$ cat src/rtl/delay_pkg.sv
`default_nettype none
// +----------------------------------------------------------------------+
// | Module   : delay_pkg                                                 |
// | Brief    : Mode and state encodings shared by the delay timer.       |
// | Revision : 1.0                                                       |
// +----------------------------------------------------------------------+
package delay_pkg;

  localparam logic [1:0] MODE_HOLD     = 2'd0;
  localparam logic [1:0] MODE_PULSE    = 2'd1;
  localparam logic [1:0] MODE_PERIODIC = 2'd2;
  localparam logic [1:0] MODE_RETRIG   = 2'd3;

  localparam int STATE_W = 2;

  localparam logic [STATE_W-1:0] S_IDLE     = 2'd0;
  localparam logic [STATE_W-1:0] S_COUNT    = 2'd1;
  localparam logic [STATE_W-1:0] S_WAIT_LOW = 2'd2;

endpackage
`default_nettype wire

$ cat src/rtl/edge_detect.sv
`default_nettype none
// +----------------------------------------------------------------------+
// | Module   : edge_detect                                               |
// | Brief    : Rising-edge detector against a registered previous value. |
// | Revision : 1.0                                                       |
// +----------------------------------------------------------------------+
module edge_detect (
  input  logic clk,
  input  logic rst,
  input  logic d_i,
  output logic rise_o
);

  logic prev_q;

  always_ff @(posedge clk) begin
    if (rst) prev_q <= 1'b0;
    else     prev_q <= d_i;
  end

  assign rise_o = d_i & ~prev_q;

endmodule
`default_nettype wire

$ cat src/rtl/delay_timer.sv
`default_nettype none
// +----------------------------------------------------------------------+
// | Module   : delay_timer                                               |
// | Brief    : Counts N enabled ticks after a trigger, then expires in   |
// |            one of four modes (hold, pulse, periodic, retrigger).     |
// | Revision : 1.0                                                       |
// +----------------------------------------------------------------------+
module delay_timer
  import delay_pkg::*;
#(
  parameter int WIDTH = 14
) (
  input  logic             clk,
  input  logic             rst,
  input  logic [WIDTH-1:0] N,
  input  logic [1:0]       mode,
  input  logic             tick,
  input  logic             trigger,
  input  logic             abort,
  output logic             time_out,
  output logic             busy,
  output logic [WIDTH-1:0] count
);

  localparam logic [WIDTH-1:0] CNT_ONE = WIDTH'(1);

  logic [STATE_W-1:0] state_q, state_d;
  logic [WIDTH-1:0]   count_q, count_d;
  logic [WIDTH-1:0]   n_eff_q, n_eff_d, n_eff_in;
  logic [1:0]         mode_q, mode_d;
  logic               time_out_q, time_out_d;
  logic               armed_q, armed_d;
  logic               trig_rise, start, restart, expire;

  edge_detect u_edge (
    .clk    (clk),
    .rst    (rst),
    .d_i    (trigger),
    .rise_o (trig_rise)
  );

  assign n_eff_in = (N == '0) ? CNT_ONE : N;
  assign start    = (state_q == S_IDLE) && trigger && armed_q;
  assign restart  = (state_q == S_COUNT) && (mode_q == MODE_RETRIG) && trig_rise;
  // A retrigger edge suppresses expiry in the same cycle.
  assign expire   = (state_q == S_COUNT) && tick && !restart &&
                    (count_q == n_eff_q - CNT_ONE);

  always_ff @(posedge clk) begin
    if (rst) state_q <= S_IDLE;
    else     state_q <= state_d;
  end

  always_comb begin
    state_d = state_q;
    if (abort) begin
      state_d = S_IDLE;
    end else begin
      case (state_q)
        S_IDLE:     if (start) state_d = S_COUNT;
        S_COUNT: begin
          if (expire) begin
            if (mode_q == MODE_PERIODIC) state_d = trigger ? S_COUNT : S_IDLE;
            else                         state_d = S_WAIT_LOW;
          end
        end
        S_WAIT_LOW: if (!trigger) state_d = S_IDLE;
        default:    state_d = S_IDLE;
      endcase
    end
  end

  always_comb begin
    count_d    = count_q;
    time_out_d = 1'b0;
    n_eff_d    = n_eff_q;
    mode_d     = mode_q;
    armed_d    = armed_q;
    // After an abort a held trigger must drop before another run may start.
    if (abort) begin
      count_d = '0;
      armed_d = 1'b0;
    end else begin
      case (state_q)
        S_IDLE: begin
          count_d = '0;
          if (!trigger) armed_d = 1'b1;
          if (start) begin
            n_eff_d = n_eff_in;
            mode_d  = mode;
          end
        end
        S_COUNT: begin
          if (restart) begin
            count_d = '0;
            n_eff_d = n_eff_in;
          end else if (expire) begin
            time_out_d = 1'b1;
            if (mode_q == MODE_PERIODIC) count_d = '0;
          end else if (tick) begin
            count_d = count_q + CNT_ONE;
          end
        end
        S_WAIT_LOW: begin
          if (trigger) time_out_d = (mode_q == MODE_HOLD) && time_out_q;
          else         count_d    = '0;
        end
        default: count_d = '0;
      endcase
    end
  end

  always_ff @(posedge clk) begin
    if (rst) begin
      count_q    <= '0;
      time_out_q <= 1'b0;
      n_eff_q    <= '0;
      mode_q     <= 2'd0;
      armed_q    <= 1'b1;
    end else begin
      count_q    <= count_d;
      time_out_q <= time_out_d;
      n_eff_q    <= n_eff_d;
      mode_q     <= mode_d;
      armed_q    <= armed_d;
    end
  end

  assign time_out = time_out_q;
  assign busy     = (state_q == S_COUNT);
  assign count    = count_q;

endmodule
`default_nettype wire
$ cat config.mk
export PLATFORM = ihp-sg13g2
export DESIGN_NAME = delay_timer
export DESIGN_NICKNAME = d
export VERILOG_FILES = /design/src/rtl/delay_pkg.sv /design/src/rtl/edge_detect.sv /design/src/rtl/delay_timer.sv
export SDC_FILE = /design/constraint.sdc
export NUM_CORES = 1
export LEC_CHECK = 0
export ABC_AREA = 1
export BUFFER_PORTS_ARGS = -buffer_cell sg13g2_buf_2
export CELL_PAD_IN_SITES_DETAIL_PLACEMENT = 1
export CELL_PAD_IN_SITES_GLOBAL_PLACEMENT = 1
export CORE_UTILIZATION = 35
export DETAILED_ROUTE_END_ITERATION = 6
export GPL_TIMING_DRIVEN = 1
export PLACE_DENSITY_LB_ADDON = 0.1
export SLEW_MARGIN = 10
export SYNTH_ARGS = -nofsm -noshare
export SYNTH_HDL_FRONTEND = slang
export SYNTH_SLANG_ARGS = --single-unit
$ cat constraint.sdc
create_clock -name clk -period 1.7 [get_ports clk]
set_input_delay 0.085 -clock clk [delete_from_list [all_inputs] [get_ports clk]]
set_output_delay 0.085 -clock clk [all_outputs]
set_load 0.02 [all_outputs]
[Yosys cells after proc, flatten, opt, wreduce, memory -nomap -nowiden]
Cells that the tools add are included.
Word-level totals
  register bits after elaboration: 35
  input port bits: 21
  output and inout port bits: 16
  word-level logic and storage cells: 67
Operators by class
  add/sub/neg operators: 2
  equality and inequality tests: 12
  muxes and demuxes: 23
  bitwise operators: 3
  reduce and logical (&&, ||, !) cells: 20
Operators by type and width (number)
  14-bit 2-to-1 mux: 8
  14-bit one-hot mux with 2 select lines: 2
  14-bit by 1-bit adder with 14-bit output, second input constant: 1
  14-bit == test: 1
  14-bit zero test: 1
  14-bit by 1-bit subtractor with 14-bit output, second input constant: 1
  3-bit AND reduction: 3
  1-bit logical AND: 8
  2-bit 2-to-1 mux: 4
  1-bit 2-to-1 mux: 7
  2-bit == test, second input constant: 3
  2-bit by 1-bit != test with 1-bit output, second input constant: 3
  2-bit one-hot mux with 3 select lines: 1
  2-bit zero test: 2
  2-bit != test, second input constant: 2
  4-bit by 2-bit != test with 1-bit output, second input constant: 1
  4-bit by 3-bit != test with 1-bit output, second input constant: 1
  4-bit AND reduction: 1
  2-bit nonzero test: 2
  2-bit by 1-bit == test with 1-bit output, second input constant: 1
  1-bit NOT: 2
  1-bit one-hot mux with 2 select lines: 1
  2-bit AND reduction: 1
  2-bit OR reduction: 1
  other kinds (2): 2

[Longest topological paths before layout]
Gate-level depths: netlist of the first run.
  depth after elaboration: 9
  mapped depth: 18
  depth with buffers taken out: 18

[Cells and area by module]
From an unflattened synthesis of the first run, not the netlist that was laid out.
Unflattened totals
  cell total of the unflattened synthesis: 318
  area total of the unflattened synthesis: 4294.7 um^2
By module, submodules not included
  delay_timer: instances 1, cells each 313, area an instance 4205.8 um^2, seq. area each 1665.6 um^2
  edge_detect: instances 1, cells each 5, area an instance 88.9 um^2, seq. area each 49.0 um^2

[Least setup slack after synthesis of the first run]
No wires, ideal clock.
  path type: register to register
  start point: register count_q[1] (netlist: count[1])
  end point: register count_q[12] (netlist: count[12])
  setup time: 0.124 ns
  arrival: 1.528 ns
  data required time: 1.576 ns
  setup slack: 0.048 ns
  cell stages (with the launch flop): 14
  buffers on the path: 0
  period minus slack after synthesis: 1.652 ns
  cells stage by stage: dfrbpq_1 -> nand2_1 -> nor3_2 -> nand2_1 -> nor3_2 -> nand2_1 -> nor2_1 -> nand2_1 -> nor2_1 -> nand2_1 -> xnor2_1 -> nor3_1 -> nand2_2 -> a21oi_1
Between the ends
  cells in the longest elaborated chain, start to end: 5
  elaborated cells on any way between the ends: 10
  those cells by class: add/sub (1); eq/ne (3); mux (4); reduce/logical (2)
Ends and longest elaborated chain
  start, declared: line delay_timer.sv:28  | logic [WIDTH-1:0] count_q, count_d;
  start signal, assigned: line delay_timer.sv:121  | count_q <= count_d;
  14-bit by 1-bit adder with 14-bit output or 14-bit == test (tied branches): line delay_timer.sv:101, delay_timer.sv:47
  14-bit 2-to-1 mux or 1-bit logical AND (tied branches): line delay_timer.sv:100, delay_timer.sv:46
  14-bit 2-to-1 mux: line delay_timer.sv:97  | end else if (expire) begin
  14-bit 2-to-1 mux: line delay_timer.sv:94  | if (restart) begin
  14-bit one-hot mux with 2 select lines: line delay_timer.sv:84  | case (state_q)
Parallel ways exist; a longest one is shown, timed or not. The select of a mux whose other input is x is not followed.
A chain may end at the register's enable or synchronous reset.

[Worst setup path after layout of the first run]
  start point: register n_eff_q[0]
  end point: register count_q[0] (netlist: count[0])
Between the ends
  cells in the longest elaborated chain, start to end: 6
  elaborated cells on any way between the ends: 9
  those cells by class: add/sub (1); eq/ne (3); mux (3); reduce/logical (2)
Ends and longest elaborated chain
  start, declared: line delay_timer.sv:29  | logic [WIDTH-1:0] n_eff_q, n_eff_d, n_eff_in;
  start signal, assigned: line delay_timer.sv:123  | n_eff_q <= n_eff_d;
  14-bit by 1-bit subtractor with 14-bit output *: line delay_timer.sv:47  | (count_q == n_eff_q - CNT_ONE);
  14-bit == test *: line delay_timer.sv:47
  1-bit logical AND *: line delay_timer.sv:46  | assign expire = (state_q == S_COUNT) && tick && !restart &&
  14-bit 2-to-1 mux: line delay_timer.sv:97
  14-bit 2-to-1 mux: line delay_timer.sv:94
  14-bit one-hot mux with 2 select lines: line delay_timer.sv:84
Every way passes the cells marked *; elsewhere a longest branch is shown, timed or not.

==> out/metrics.yaml, run 1 <==
timing:
  tns_ns: -1.54
  min_period_ns: 1.83
  period_share_pct: 107
  rsz0062_at_grt: "true"
  worstMarginPinSlew_ns: 0.408
  drv_slew: 0
  drv_fanout: 0
  final-hold-violation-count: 0
  fin_ws_ns: -0.127
  setup_viol: 16
  slew_headroom_pct: 83.7
  fin_skew_ns: 0.00510
  fmaxAchievable_ghz: 0.547
hold_path:
  holdPathStages: 2
  hold_path_class: "input port to register"
worst_setup_path:
  arrival_ns: 1.94
  required_ns: 1.81
  crit_path_end_kind: "register"
  reg2reg_depth: 18
  critPathLaunchType: "register"
  crit_fanout: 4
  path_class: "register to register"
place:
  dpl.cell_count: 418
  placed_area_mm2: 0.00499
  place_hpwl_um: 7030
  io_buffer_count: 36
  gp_congestion: 0.500
global_routing:
  grt_start_max_net_pins: 9
  overflow: 0
  antenna_found_initial: 0
  grt_pass1_vias: 2382
  grtUsageTotal_pct: 5.85
  grt_pass1_wl_um: 13900
power:
  combPwrFrac_pct: 16.2
  seq_power_share_pct: 62.4
  swShare_pct: 20.8
  leakagePower_nw: 363
  intPower_mw: 1.49
  switching_power_uw: 390
  power.density_mw_per_mm2: 354
  pwr-share-clk_pct: 21.4
  finalPower_mw: 1.88
  vdd_drop_max_mv: 6.69
die:
  die_area_mm2: 0.0207
  fp.dieH_um: 144
  n_tap_cell: 0
  io_pins: 37
  die_width_um: 144
  std_cell_rows: 28
  core_mm2: 0.0115
  initial_utilization_pct: 36.2
clock_network:
  root_buffer: "buf_4"
  max-clock-path-buffers: 2
  cts_buffers: 9
  clkTransAtPathRegs_ns: 0.04
  cts_max_level: 3
  ctsHoldBuffers: 0
  cts_tree: "done"
  clock_sinks: 35
  clock_latency_ns: 0.23
synthesis:
  synth_most_common_cell: "nor2_1"
  ys_seq_area_share_pct: 41.2
  synth.area.top_cells: "dfrbpq_1, nor2_1, nand2_1"
  syn_area_per_cell_um2: 13.2
  yosys_warnings: 1
  synth_cells: 315
  synth_cell_types: 29
  yosys.area.top_type_share_pct: 41.2
  synth_commonest_cells: "nor2_1, nand2_1, inv_1, dfrbpq_1, o21ai_1"
  synth_area_mm2: 0.00416
  ys_ff_latch: 35
  synth-main-ff-cell: "dfrbpq_1"
  synth_top_area_cell: "dfrbpq_1"
finish:
  syn2layout_area_growth_pct: 27.4
  layout.nets: 460
  antenna_cells: 0
  finalNonFillerCells: 442
  final_core_util_pct: 46.2
  final_area_mm2: 0.00530
  drive_above_1_share_pct: 21.3
detailed_routing:
  ant_nets: 0
  wl_metal3_um: 4020
  drt_iter0_markers: 77
  drtPass1Iterations: 4
  metal4WireLength_um: 156
  vias_per_cell: 5.10
  vias: 2255
  drc_errors: 0
  wl_um: 8480
  metal2_length_um: 4310
  post_drt_wl_per_cell_um: 19.2
flow_run:
  drv_cap: 0
status:
  failed_checks: "negative setup slack"
  status: "finished with violations"
## state kept, by name (all words and copies together), names as in the netlist
name           count
n_eff_q           14
u_edge.prev_q      1
time_out           1
state_q            2
count             14
armed_q            1
mode_q             2
## layer usage
metal | vias up | track usage [%] | part of all wire [%]
Metal3 | 27 | 9.78 | 47
Metal5 | - | 0 | 0
Metal4 | 0 | 0 | 1.8
Metal2 | 961 | 14.1 | 51
Metal1 | 1267 | - | -
## repair_timing
action	4_1_cts	5_1_grt
gates resized for setup	3	18
setup buffers	3	8
endpoints found under the setup margin	16	17
pin swaps	4	11
## worst paths after layout
kind	start	end	slack, ns
worst max-delay path	n_eff_q[0]	count[0]	-0.13
worst min-delay path	rst	u_edge.prev_q	0.02
worst max register to register	n_eff_q[0]	count[0]	-0.13
worst min register to register	time_out	time_out	0.31
## cell usage in the layout, fill, tap and decap left out
master and instances:
xnor2_1 18, o21ai_1 33, buf_2 47, nor2b_1 1, inv_4 1, or3_1 1, nand2_2 13, nor3_1 7
buf_8 4, a221oi_1 1, xor2_1 1, a21oi_2 2, a22oi_1 3, buf_1 36, nor2b_2 1, tiehi 35
nor2_1 50, nor3_2 5, nand2b_1 3, nor2_2 8, dfrbpq_1 33, dfrbpq_2 2, nand2_1 36, nand3_1 16
inv_1 44, inv_2 2, buf_4 9, nor4_1 3, nand4_1 6, a21oi_1 19, and3_1 1, nand3b_1 1
## layout make-up
cell class | instances | area, µm²
clock buffer | 9 | 131
clock inverter | 5 | 27.2
fill | 874 | 6180
inverter | 42 | 238
multi-input combinational | 229 | 2150
sequential | 35 | 1720
tie | 35 | 254
timing repair buffer | 87 | 782
## through the flow
| step | hold slack [ns] | setup WS [ns] |
|---|---|---|
| 2_1_floorplan | 0.141 | 0.0478 |
| 3_3_place_gp | 0.254 | -0.0170 |
| 3_5_place_dp | 0.257 | -0.0846 |
| 4_1_cts | 0.00928 | -0.0440 |
| 5_1_grt | 0.00201 | -0.321 |
| 6_report | 0.0168 | -0.127 |
## power by group through the flow
| stage | Sequential [mW] | Clock [mW] | Combinational [mW] |
|---|---|---|---|
| after floorplan | 1.19 | 0 | 0.181 |
| after global placement | 1.18 | 0 | 0.264 |
| after detailed placement | 1.19 | 0 | 0.270 |
| after CTS | 1.17 | 0.419 | 0.278 |
| after global routing | 1.18 | 0.459 | 0.345 |
| final | 1.17 | 0.402 | 0.304 |
## critical path, stage by stage (launching register included)
cell and delay [ns]:
dfrbpq_2 0.19, nor2_2 0.08, nand4_1 0.13, buf_2 0.12, nor3_2 0.13, buf_1 0.11
nand3_1 0.10, buf_1 0.10, nand3_1 0.04, nand3b_1 0.10, nor2_2 0.08, nor2b_2 0.12
nand2_2 0.06, nand2_2 0.08, inv_4 0.05, buf_1 0.07, nand2_2 0.05, nand2_2 0.06
nor2_2 0.05
## cell families after synthesis
logic type | synth area share [%]
other cells | 0.174
xor+xnor | 6.63
flops | 41.2
buf+inv | 8.02
simple gates | 31.1
compound gates | 12.9
Power figures use the tool's default switching activity.
==> run 2: changes to the inputs <==
--- a/config.mk
+++ b/config.mk
@@ -13,6 +13,7 @@
 export DETAILED_ROUTE_END_ITERATION = 6
 export GPL_TIMING_DRIVEN = 1
 export PLACE_DENSITY_LB_ADDON = 0.1
+export REMOVE_ABC_BUFFERS = 1
 export SLEW_MARGIN = 10
 export SYNTH_ARGS = -nofsm -noshare
 export SYNTH_HDL_FRONTEND = slang
==> constraint.sdc (replaced) <==
create_clock -name clk -period 2 [get_ports clk]
set_input_delay 0.1 -clock clk [delete_from_list [all_inputs] [get_ports clk]]
set_output_delay 0.1 -clock clk [all_outputs]
set_load 0.02 [all_outputs]
==> run 2 against run 1 <==
Net effect:
- the run now ends clean
- cell count down 3.8%
- first-iteration DRC count down 21%
- combinational power down 21%
- hold slack better by 0.012 ns
- maximum frequency down 5.6%
- largest cell class unchanged
- highest routed layer unchanged
==> out/metrics.yaml, run 2 (synthesis results as in run 1) <==
status:
  status: "finished clean"  # was finished with violations
global_routing:
  grt_start_max_net_pins: 9  # unchanged
  overflow: 0  # unchanged
  grtUsageTotal_pct: 5.53  # was 5.85%
  antenna_found_initial: 0  # unchanged
  grt_pass1_vias: 2314  # was 2382
  grt_pass1_wl_um: 13300  # was 13900 µm
die:
  n_tap_cell: 0  # unchanged
  fp.dieH_um: 144  # unchanged
  io_pins: 37  # unchanged
  die_width_um: 144  # unchanged
  die_area_mm2: 0.0207  # unchanged
  std_cell_rows: 28  # unchanged
  core_mm2: 0.0115  # unchanged
  initial_utilization_pct: 36.2  # unchanged
timing:
  final-hold-violation-count: 0  # unchanged
  fmaxAchievable_ghz: 0.517  # was 0.547 GHz
  drv_fanout: 0  # unchanged
  setup_viol: 0  # was 16
  period_share_pct: 96.8  # was 107%
  fin_skew_ns: 0.00873  # was 0.00510 ns
  hold_ws_ns: 0.0290  # was 0.0168 ns
  rsz0062_at_grt: "true"  # unchanged
  min_period_ns: 1.94  # was 1.83 ns
  slew_headroom_pct: 85.3  # was 83.7%
  drv_slew: 0  # unchanged
  worstMarginPinSlew_ns: 0.367  # was 0.408 ns
  tns_ns: 0  # was -1.54 ns
hold_path:
  hold_path_class: "input port to register"  # unchanged
finish:
  syn2layout_area_growth_pct: 25.0  # was 27.4%
  antenna_cells: 0  # unchanged
  final_common_cell: "inv_1"  # was nor2_1
  drive_above_1_share_pct: 23.1  # was 21.3%
  final_area_mm2: 0.00520  # was 0.00530 mm²
  final_cell_mix: "inv_1, buf_2, nand2_1"  # was nor2_1, buf_2, inv_1
  layout.nets: 443  # was 460
  finalNonFillerCells: 425  # was 442
place:
  io_buffer_count: 36  # unchanged
  gp_congestion: 0.499  # was 0.500
  placed_area_mm2: 0.00478  # was 0.00499 mm²
  dpl.cell_count: 395  # was 418
  place_hpwl_um: 6740  # was 7030 µm
clock_network:
  clock_sinks: 35  # unchanged
  root_buffer: "buf_4"  # unchanged
  max-clock-path-buffers: 2  # unchanged
  cts_tree: "done"  # unchanged
  cts_buffers: 9  # unchanged
  cts_max_level: 3  # unchanged
  ctsHoldBuffers: 0  # unchanged
  clock_latency_ns: 0.23  # about the same
  clkTransAtPathRegs_ns: 0.05  # was 0.04 ns
worst_setup_path:
  worst-r2r-setup-slack_ns: 0.06  # was -0.13 ns
  r2r_end: "count[8]"  # was count[0]
  critPathLaunchType: "register"  # unchanged
  crit_path_end_kind: "register"  # unchanged
  path_class: "register to register"  # unchanged
  arrival_ns: 2.04  # was 1.94 ns
  reg2reg_depth: 16  # was 18
  required_ns: 2.10  # was 1.81 ns
  cp-startpoint: "n_eff_q[1]"  # was n_eff_q[0]
  crit_fanout: 8  # was 4
  r2r-start: "n_eff_q[1]"  # was n_eff_q[0]
  endpoint: "count[8]"  # was count[0]
detailed_routing:
  post_drt_wl_per_cell_um: 19.6  # was 19.2 µm
  wl_um: 8330  # was 8480 µm
  vias: 2212  # was 2255
  ant_nets: 0  # unchanged
  drc_errors: 0  # unchanged
  drtPass1Iterations: 4  # unchanged
  drt_iter0_markers: 61  # was 77
  vias_per_cell: 5.20  # was 5.10
flow_run:
  drv_cap: 0  # unchanged
power:
  power.density_mw_per_mm2: 304  # was 354 mW/mm²
  leakagePower_nw: 372  # was 363 nW
  finalPower_mw: 1.58  # was 1.88 mW
  vdd_drop_max_mv: 2.41  # was 6.69 mV
[run 2: cell count changes in the layout (fill, tap and decap cells not counted), moves of 2 or more]
cell,change
dfrbpq_1,+2
nand2_2,-2
dfrbpq_2,-2
buf_1,-8
nor2_2,+19
buf_2,-8
nand2_1,+2
nor2_1,-19
a21oi_1,+2
a21oi_2,-2
[run 2: worst min-delay path by stage]
stage / depth (start not counted) / slack (ns) / startpoint / to
4_1_cts: 2 / 0.02 / rst / u_edge.prev_q
6_report: 2 / 0.03 / rst / u_edge.prev_q
3_5_place_dp: 2 / 0.27 / rst / u_edge.prev_q
5_1_grt: 2 / 0.003 / rst / u_edge.prev_q
3_3_place_gp: 3 / 0.27 / mode[1] / mode_q[1]
2_1_floorplan: 1 / 0.16 / rst / n_eff_q[0]
[run 2: area by class of cell]
type                       instances  area, µm²
fill                             863       6280
multi-input combinational        229       2210
sequential                        35       1710
timing repair buffer              70        628
tie                               35        254
inverter                          42        236
clock buffer                       9        131
clock inverter                     5       27.2
[run 2: through the flow]
step	utilization (%)	worst slack [ns]
after floorplan	-	0.343
after global placement	41.6	0.112
after detailed placement	41.6	0.0718
after CTS	43.0	0.0551
after global routing	45.3	-0.113
final	45.3	0.0648
[run 2: critical path, stage by stage, from the launching register on]
cell and delay [ns]:
dfrbpq_1 0.18, nor2_2 0.08, nand3_1 0.15, nor3_2 0.14, nand3_1 0.17, nor3_2 0.15
nand3_1 0.17, nand2_2 0.07, nand3_1 0.13, nand3_1 0.10, nor2_2 0.06, inv_2 0.04
nand2_2 0.10, buf_8 0.13, nor2_2 0.05, nor2_1 0.04, nor2_1 0.05
[run 2: repair_timing]
| action | in CTS | in global routing |
|---|---|---|
| setup buffers | 0 | 16 |
| endpoints found under the hold margin | 0 | 0 |
| setup endpoints to repair | 0 | 14 |
| gates resized for setup | 0 | 35 |
[run 2: routing by layer]
metal   up-vias  track usage (%)  wire length (µm)
Metal1     1227                -                 -
Metal2      966             13.0              4210
Metal3       19             9.49              4020
Metal4        0                0                94
Metal5        -                0                 0
[run 2: report_power, final]
part | switching (mW) | internal (mW)
Clock | 0.171 | 0.172
Sequential | 0.0153 | 0.983
Combinational | 0.140 | 0.0982
Total | 0.326 | 1.25
==> run 3: changes to the inputs <==
--- a/config.mk
+++ b/config.mk
@@ -12,6 +12,7 @@
 export CORE_UTILIZATION = 35
 export DETAILED_ROUTE_END_ITERATION = 6
 export GPL_TIMING_DRIVEN = 1
+export MAX_ROUTING_LAYER = Metal4
 export PLACE_DENSITY_LB_ADDON = 0.1
 export REMOVE_ABC_BUFFERS = 1
 export SLEW_MARGIN = 10
==> run 3 against run 2 <==
Net effect:
- critical path type unchanged
- via count decreased by 0.50%
- largest power group unchanged
- total power barely moved
- core utilization is 0.16 points higher
- die area unchanged
- cell area increased by 0.35%
- combinational power barely moved
==> out/metrics.yaml, run 3 (synthesis results as in run 1) <==
worst_setup_path:
  critPathLaunchType: "register"  # unchanged
  worst-r2r-setup-slack_ns: 0.06  # about the same
  cp_slowest_stage_delay_ns: 0.19  # was 0.18 ns
  cp_common_cell: "nand3_1"  # unchanged
  arrival_ns: 2.04  # about the same
  crit_chain: "nor2_2 -> nand3_1 -> nor3_2 -> nand3_1 -> nor3_2 -> nand3_1 -> nand2_2 -> nand3_1 -> nand3_1 -> nor2_2 -> inv_2 -> nand2_2 -> buf_8 -> nor2_2 -> nor2_1 -> nor2_1"  # unchanged
  crit_fanout: 8  # unchanged
  slowest_stage: "dfrbpq_1"  # unchanged
  crit_path_end_kind: "register"  # unchanged
  path_class: "register to register"  # unchanged
  required_ns: 2.10  # about the same
die:
  die_area_mm2: 0.0207  # unchanged
  fp.dieH_um: 144  # unchanged
  io_pins: 37  # unchanged
  std_cell_rows: 28  # unchanged
  initial_utilization_pct: 36.2  # unchanged
  n_tap_cell: 0  # unchanged
  die_width_um: 144  # unchanged
  core_mm2: 0.0115  # unchanged
finish:
  final_area_mm2: 0.00522  # was 0.00520 mm²
  num-fill-cells: 866  # was 863
  seq_area_mm2: 0.00171  # unchanged
  layout.nets: 445  # was 443
  final_cell_mix: "inv_1, buf_2, nand2_1"  # unchanged
  antenna_cells: 0  # unchanged
  final_common_cell: "inv_1"  # unchanged
  drive_above_1_share_pct: 23.2  # was 23.1%
  syn2layout_area_growth_pct: 25.4  # was 25.0%
  final_core_util_pct: 45.4  # was 45.3%
  multiInputGateArea_mm2: 0.00221  # about the same
timing:
  setup_viol: 0  # unchanged
  worstMarginPinSlew_ns: 0.376  # was 0.367 ns
  period_share_pct: 97.0  # was 96.8%
  fin_ws_ns: 0.0600  # was 0.0648 ns
  min_period_ns: 1.94  # about the same
  slew_headroom_pct: 85.0  # was 85.3%
  drv_fanout: 0  # unchanged
  rsz0062_at_grt: "true"  # unchanged
  fin_skew_ns: 0.00906  # was 0.00873 ns
  final-hold-violation-count: 0  # unchanged
  fmaxAchievable_ghz: 0.515  # was 0.517 GHz
  drv_slew: 0  # unchanged
detailed_routing:
  ant_nets: 0  # unchanged
  drtPass1Iterations: 4  # unchanged
  vias_per_cell: 5.15  # was 5.20
  post_drt_wl_per_cell_um: 19.7  # was 19.6 µm
  drc_errors: 0  # unchanged
  wl_um: 8400  # was 8330 µm
  drt_iter0_markers: 57  # was 61
  vias: 2201  # was 2212
clock_network:
  cts_tree: "done"  # unchanged
  clock_sinks: 35  # unchanged
  cts_max_level: 3  # unchanged
  clkTransAtPathRegs_ns: 0.05  # about the same
  ctsHoldBuffers: 0  # unchanged
  cts_buffers: 9  # unchanged
  root_buffer: "buf_4"  # unchanged
  clock_latency_ns: 0.23  # about the same
  max-clock-path-buffers: 2  # unchanged
global_routing:
  grt_start_max_net_pins: 9  # unchanged
  overflow: 0  # unchanged
  grtUsageTotal_pct: 7.72  # was 5.53%
  grt_pass1_vias: 2324  # was 2314
  antenna_found_initial: 0  # unchanged
  grt_pass1_wl_um: 13400  # was 13300 µm
power:
  finalPower_mw: 1.58  # about the same
  vdd_drop_max_mv: 2.41  # about the same
  leakagePower_nw: 370  # was 372 nW
  power.density_mw_per_mm2: 303  # was 304 mW/mm²
status:
  status: "finished clean"  # unchanged
place:
  gp_congestion: 0.620  # was 0.499
  io_buffer_count: 36  # unchanged
  place_hpwl_um: 6740  # unchanged
  placed_area_mm2: 0.00478  # unchanged
  dp_slack_ns: 0.0718  # unchanged
hold_path:
  hold_path_class: "input port to register"  # unchanged
flow_run:
  drv_cap: 0  # unchanged
run 3: cell type report:
| class | count | share of cell area, % |
|---|---|---|
| clock inverters | 5 | 0.522 |
| inverters | 42 | 4.52 |
| clock buffers | 9 | 2.50 |
| repair buffers | 72 | 12.3 |
| tie cells | 35 | 4.87 |
| flip-flops and latches | 35 | 32.9 |
| multi-input cells | 229 | 42.4 |
run 3: worst paths after layout:
check / depth (start not counted) / from / to
hold reg to reg: 2 / n_eff_q[13] / n_eff_q[13]
setup / recovery: 16 / n_eff_q[1] / count[8]
hold / removal: 2 / rst / u_edge.prev_q
setup reg to reg: 16 / n_eff_q[1] / count[8]
run 3: metal layers:
metal	vias to the layer above	track usage, %	part of all wire (%)	wire, µm
Metal5	-	-	0	0
Metal4	0	0	1.1	90
Metal3	21	9.44	48	4030
Metal2	948	13.2	51	4280
Metal1	1232	-	-	-
run 3: power by group:
part	total, mW	internal [mW]	switching (mW)
Clock	0.343	0.172	0.170
Combinational	0.239	0.0983	0.141
Sequential	0.998	0.983	0.0153
run 3: worst max-delay path, delay by kind of cell (launching register included):
family,cells,cell delay [ns]
buffers and inverters,2,0.17
DFF,1,0.19
and+or+nand+nor,14,1.47
run 3: repair_timing:
action / in CTS / in global routing
endpoints found under the setup margin: 0 / 14
resized for setup: 0 / 36
setup buffers: 0 / 18
run 3: stage by stage:
step | setup TNS [ns] | hold slack, ns | instances
floorplan | 0 | 0.156 | 341
finish | 0 | 0.0283 | 427
detailed placement | 0 | 0.270 | 395
global placement | 0 | 0.269 | 395
CTS | 0 | 0.0196 | 409
global route | -1.23 | 0.00335 | 427
